--- config.mk ---
export PLATFORM = ihp-sg13g2
export DESIGN_NAME = lfsr_rr_sched
export DESIGN_NICKNAME = d
export VERILOG_FILES = /design/src/rtl/lfsr_rr_sched.sv
export SDC_FILE = /design/constraint.sdc
export NUM_CORES = 1
export LEC_CHECK = 0
export BUFFER_PORTS_ARGS = -buffer_cell sg13g2_buf_2
export CAP_MARGIN = 20
export CORE_AREA = 20 20 83 86
export DETAILED_ROUTE_END_ITERATION = 8
export DIE_AREA = 0 0 103 106
export PLACE_DENSITY = 0.56
export SLEW_MARGIN = 20
export SYNTH_ARGS = -nofsm -noshare
export SYNTH_HDL_FRONTEND = slang
export SYNTH_SLANG_ARGS = --single-unit
--- constraint.sdc ---
create_clock -name i_clk -period 1.58 [get_ports i_clk]
set_clock_uncertainty 0.1 [all_clocks]
set_input_delay 0.158 -clock i_clk [delete_from_list [all_inputs] [get_ports i_clk]]
set_output_delay 0.158 -clock i_clk [all_outputs]
set_load 0.01 [all_outputs]
--- src/rtl/lfsr_rr_sched.sv ---
// Shares one Fibonacci LFSR among NREQ round-robin requesters and sequences seed loads.
// Optional macro LFSR_LOCKUP_FIX_EN: substitute SEED for an all-zero state and pulse o_lockup.
module lfsr_rr_sched #(
  parameter int               WIDTH = 3,
  parameter logic [WIDTH-1:0] TAPS  = 3'b110,
  parameter logic [WIDTH-1:0] SEED  = 3'b001,
  parameter int               NREQ  = 2
) (
  input  logic             i_clk,
  input  logic             i_set,
  input  logic             i_seed_ld,
  input  logic [WIDTH-1:0] i_seed_val,
  input  logic [NREQ-1:0]  i_req,
  output logic [NREQ-1:0]  o_gnt,
  output logic [WIDTH-1:0] o_rnd,
  output logic             o_rnd_valid,
  output logic             o_busy,
  output logic             o_lockup
);

  localparam int PW = (NREQ > 1) ? $clog2(NREQ) : 1;

  typedef enum logic [1:0] {ST_IDLE, ST_LOAD, ST_GRANT} state_t;

  state_t           r_state, w_state_nxt;
  logic [WIDTH-1:0] r_lfsr, r_seed;
  logic             r_pend;
  logic [NREQ-1:0]  r_req;
  logic [PW-1:0]    r_ptr;

  logic             w_pend;
  logic             w_grant;
  logic             w_win_any;
  logic [NREQ-1:0]  w_win_oh;
  logic [PW-1:0]    w_win_idx;
  logic [WIDTH-1:0] w_step;
  logic [WIDTH-1:0] w_load_val;
  logic [WIDTH-1:0] w_step_val;

  assign w_pend = r_pend | i_seed_ld;
  assign w_step = {r_lfsr[WIDTH-2:0], ^(r_lfsr & TAPS)};

  // Winner is the first registered request found after the last granted index.
  always_comb begin
    logic [PW:0] sum;
    sum       = '0;
    w_win_any = 1'b0;
    w_win_oh  = '0;
    w_win_idx = '0;
    for (int k = 1; k <= NREQ; k++) begin
      sum = {1'b0, r_ptr} + (PW+1)'(k);
      if (sum >= (PW+1)'(NREQ)) sum = sum - (PW+1)'(NREQ);
      if (!w_win_any && r_req[sum[PW-1:0]]) begin
        w_win_any           = 1'b1;
        w_win_oh[sum[PW-1:0]] = 1'b1;
        w_win_idx           = sum[PW-1:0];
      end
    end
  end

  assign w_grant = (r_state == ST_GRANT) && w_win_any;

`ifdef LFSR_LOCKUP_FIX_EN
  logic r_lockup;
  logic w_lock_evt;

  always_comb begin
    w_load_val = (r_seed == '0) ? SEED : r_seed;
    w_step_val = (r_lfsr == '0) ? SEED : w_step;
    w_lock_evt = ((r_state == ST_LOAD) && (r_seed == '0)) || (w_grant && (r_lfsr == '0));
  end

  always_ff @(posedge i_clk) begin
    if (i_set) r_lockup <= 1'b0;
    else       r_lockup <= w_lock_evt;
  end

  assign o_lockup = r_lockup;
`else
  always_comb begin
    w_load_val = r_seed;
    w_step_val = w_step;
  end

  assign o_lockup = 1'b0;
`endif

  always_ff @(posedge i_clk) begin
    if (i_set) r_state <= ST_IDLE;
    else       r_state <= w_state_nxt;
  end

  always_comb begin
    w_state_nxt = r_state;
    case (r_state)
      ST_IDLE: begin
        if (w_pend)      w_state_nxt = ST_LOAD;
        else if (|i_req) w_state_nxt = ST_GRANT;
        else             w_state_nxt = ST_IDLE;
      end
      ST_LOAD:  w_state_nxt = (|i_req) ? ST_GRANT : ST_IDLE;
      ST_GRANT: begin
        if (!w_win_any)                 w_state_nxt = ST_IDLE;
        else if (w_pend)                w_state_nxt = ST_LOAD;
        else if (|(i_req & ~w_win_oh))  w_state_nxt = ST_GRANT;
        else                            w_state_nxt = ST_IDLE;
      end
      default: w_state_nxt = ST_IDLE;
    endcase
  end

  always_comb begin
    o_gnt       = w_grant ? w_win_oh : '0;
    o_rnd_valid = w_grant;
    o_busy      = (r_state != ST_IDLE) || r_pend;
    o_rnd       = r_lfsr;
  end

  // A seed strobe arriving during LOAD overwrites the latch and stays pending.
  always_ff @(posedge i_clk) begin
    if (i_set) begin
      r_lfsr <= SEED;
      r_seed <= '0;
      r_pend <= 1'b0;
      r_req  <= '0;
      r_ptr  <= PW'(NREQ - 1);
    end else begin
      r_req <= i_req;
      if (i_seed_ld) begin
        r_seed <= i_seed_val;
        r_pend <= 1'b1;
      end else if (r_state == ST_LOAD) begin
        r_pend <= 1'b0;
      end
      if (r_state == ST_LOAD) begin
        r_lfsr <= w_load_val;
      end else if (w_grant) begin
        r_lfsr <= w_step_val;
        r_ptr  <= w_win_idx;
      end
    end
  end

endmodule

==> impl_metrics.ini <==
[logic_synthesis]
synthSimpleGateAreaFrac = 0.304
syn_area_per_cell_um2 = 16.7
ys_ff_latch = 12
ys_types = 21
synth_comb_area_leader = simple AND/OR/NAND/NOR gates
synth_top_area_frac = 0.527
synth_compound_area_frac = 0.117
synthTopCellsByArea = dfrbpq_1 53%, nand2b_1 5.7%, o21ai_1 5.7%
synthMuxAreaShare = 0
yosysWarnings = 1
ys_seq_area_frac = 0.527
syn-cell-area_mm2 = 0.00112
syn_inst = 67
synth_top_area_cell = dfrbpq_1
synth_xor_area_frac = 0.0130

[die]
io_pins = 16
taps = 0
die_h_um = 106
chipWidth_um = 103
placeableCoreArea_mm2 = 0.00377
initial_core_util = 0.296
core.rowCount = 16
die_area_mm2 = 0.0109

[clock_tree]
clock_latency_ns = 0.17
cts_max_path_buffers = 2
post_cts_resize_count = 0
path_clk_slew_ns = 0.07
cts_setup_buffers = 0
htree_levels = 1
cts-root-buf = buf_2
cts_buffers = 3
cts.sinks = 12
cts_tree = built
holdBufCountCts = 0

[sta]
rsz0062_at_grt = false
worstMarginPinSlew_ns = 0.172
min_period_ns = 1.11
fin_hold_ws_ns = 0.0507
report.final.slew_viol_count = 0
period_share = 0.703
finalHoldViolations = 0
drv_fanout = 0
fmax_mhz = 901
relSlewSlack = 0.931
setup_viol = 0
tns_ns = 0

[detailed_routing]
route.antenna.remaining_nets = 0
drc = 0
drt_wl_total_um = 1830
drt_iter0_markers = 39
post_drt_wl_per_cell_um = 19.4
dr.pass1.iters = 4
via_per_inst = 5.05
vias = 475

[placement]
hpwl_um = 1490
routabilityCongestion = 0.472
place_inst = 91
io_buffer_count = 14

[pwr]
p_int_mw = 0.501
clkPwrFrac = 0.161
p_leak_nw = 156
power_density_mw_per_mm2 = 455
sw_frac_of_total = 0.178
peakVddDrop_mv = 0.996
combPwrFrac = 0.117
switchingPower_mw = 0.109
pwr-share-seq = 0.721

[critical_path]
path_class = flop to primary output
cp_data_required_time_ns = 1.32
critPathMaxFanout = 8
startpoint_type = flop
cp_data_arrival_time_ns = 0.85
cp-end-kind = primary output

[grt]
first_global_vias = 504
track_usage = 0.0255
grt_start_max_net_pins = 9
globalRouteOverflowTotal = 0
grt_pass1_wl_um = 2970
antenna_found_initial = 0

[run_status]
status = finished clean

[layout]
multiInputGateArea_um2 = 484
synthToLayoutAreaGrowth_pct = 20.3
layout.nets = 104
antennaDiodeCount = 0
fill_cells = 252
fin_cells = 94
drive_gt1_frac = 0.255
seq_area_um2 = 588

[hold_path]
worstHoldPathType = input pin to flop

[run]
max_cap_viol_count = 0
-- power groups by stage --
| stage | sequential [mW] | combinational, mW | clock [mW] |
|---|---|---|---|
| 4_1_cts | 0.440 | 0.0724 | 0.103 |
| 3_5_place_dp | 0.448 | 0.0721 | 0 |
| 6_report | 0.440 | 0.0716 | 0.0985 |
| 3_3_place_gp | 0.447 | 0.0723 | 0 |
| 2_1_floorplan | 0.446 | 0.0459 | 0 |
| 5_1_grt | 0.441 | 0.0804 | 0.113 |
-- per-layer routing --
layer	track usage	part of all wire	wire length [um]
Metal5	0	0	0
Metal4	0	0.014	26
Metal3	0.0379	0.42	758
Metal2	0.0690	0.57	1040
-- registers in the layout, summed over array words and instances, names as in the netlist --
signal,cells
o_rnd,3
r_seed,3
r_req,2
r_state,2
r_pend,1
r_ptr,1
-- kinds of logic (layout without fill, tap and decap cells) --
group,count (synthesis),after routing
AO/OA/AOI/OAI,14,14
flip-flops,12,12
AND/OR/NAND/NOR,34,34
XOR/XNOR,1,1
buffers and inverters,4,20
other,2,13
-- cell usage in the layout (no fill, tap or decap), drive strengths merged, types with 4 or more instances in the layout --
master   n
nor2b    5
dfrbpq  12
nor2     4
a21oi    6
nor3     5
o21ai    7
buf     17
nand2b   8
tiehi   12
nand2    5
-- worst paths after layout --
| path | from | endpoint | slack (ns) | cells after the start |
|---|---|---|---|---|
| worst max-delay path | r_state[1]$_SDFF_PP0_ | o_rnd_valid | 0.47 | 4 |
| worst min-delay path | i_req[1] | r_req[1]$_SDFF_PP0_ | 0.05 | 2 |
| worst max register to register | r_state[1]$_SDFF_PP0_ | o_rnd[1]$_SDFFE_PP0P_ | 0.62 | 5 |
| worst min register to register | r_seed[1]$_SDFFE_PP0P_ | r_seed[1]$_SDFFE_PP0P_ | 0.22 | 2 |
-- cell usage after synthesis, drive strengths merged --
| library cell | count |
|---|---|
| a21oi | 6 |
| dfrbpq | 12 |
| nor2 | 4 |
| nand2 | 5 |
| nor2b | 5 |
| tielo | 1 |
| nand3 | 3 |
| o21ai | 7 |
| xor2 | 1 |
| nor3 | 5 |
| nand2b | 8 |
| tiehi | 1 |
| or3 | 1 |
| buf | 1 |
| and3 | 3 |
| a21o | 1 |
| inv | 3 |
-- metrics by stage --
step | total power, mW | util | setup slack, ns | instance area [um2]
global placement | 0.519 | 0.349 | 0.679 | 1320
finish | 0.610 | 0.356 | 0.470 | 1340
global route | 0.634 | 0.356 | 0.408 | 1340
CTS | 0.616 | 0.356 | 0.463 | 1340
floorplan | 0.492 | - | 0.722 | 1200
detailed placement | 0.520 | 0.349 | 0.641 | 1320
-- worst max-delay path, stage by stage, from the launching register on --
cell and delay (ns):
dfrbpq_1 0.27, nor2b_2 0.18, nand2b_2 0.11, inv_4 0.05
buf_2 0.09
-- area by class of cell --
cell class	count	area share
clock buffers	3	0.0203
inverters	3	0.0162
multi-input cells	49	0.361
flip-flops and latches	12	0.438
tie cells	13	0.0703
repair buffers	14	0.0946
Note: power is estimated with default switching activity, not from simulation.
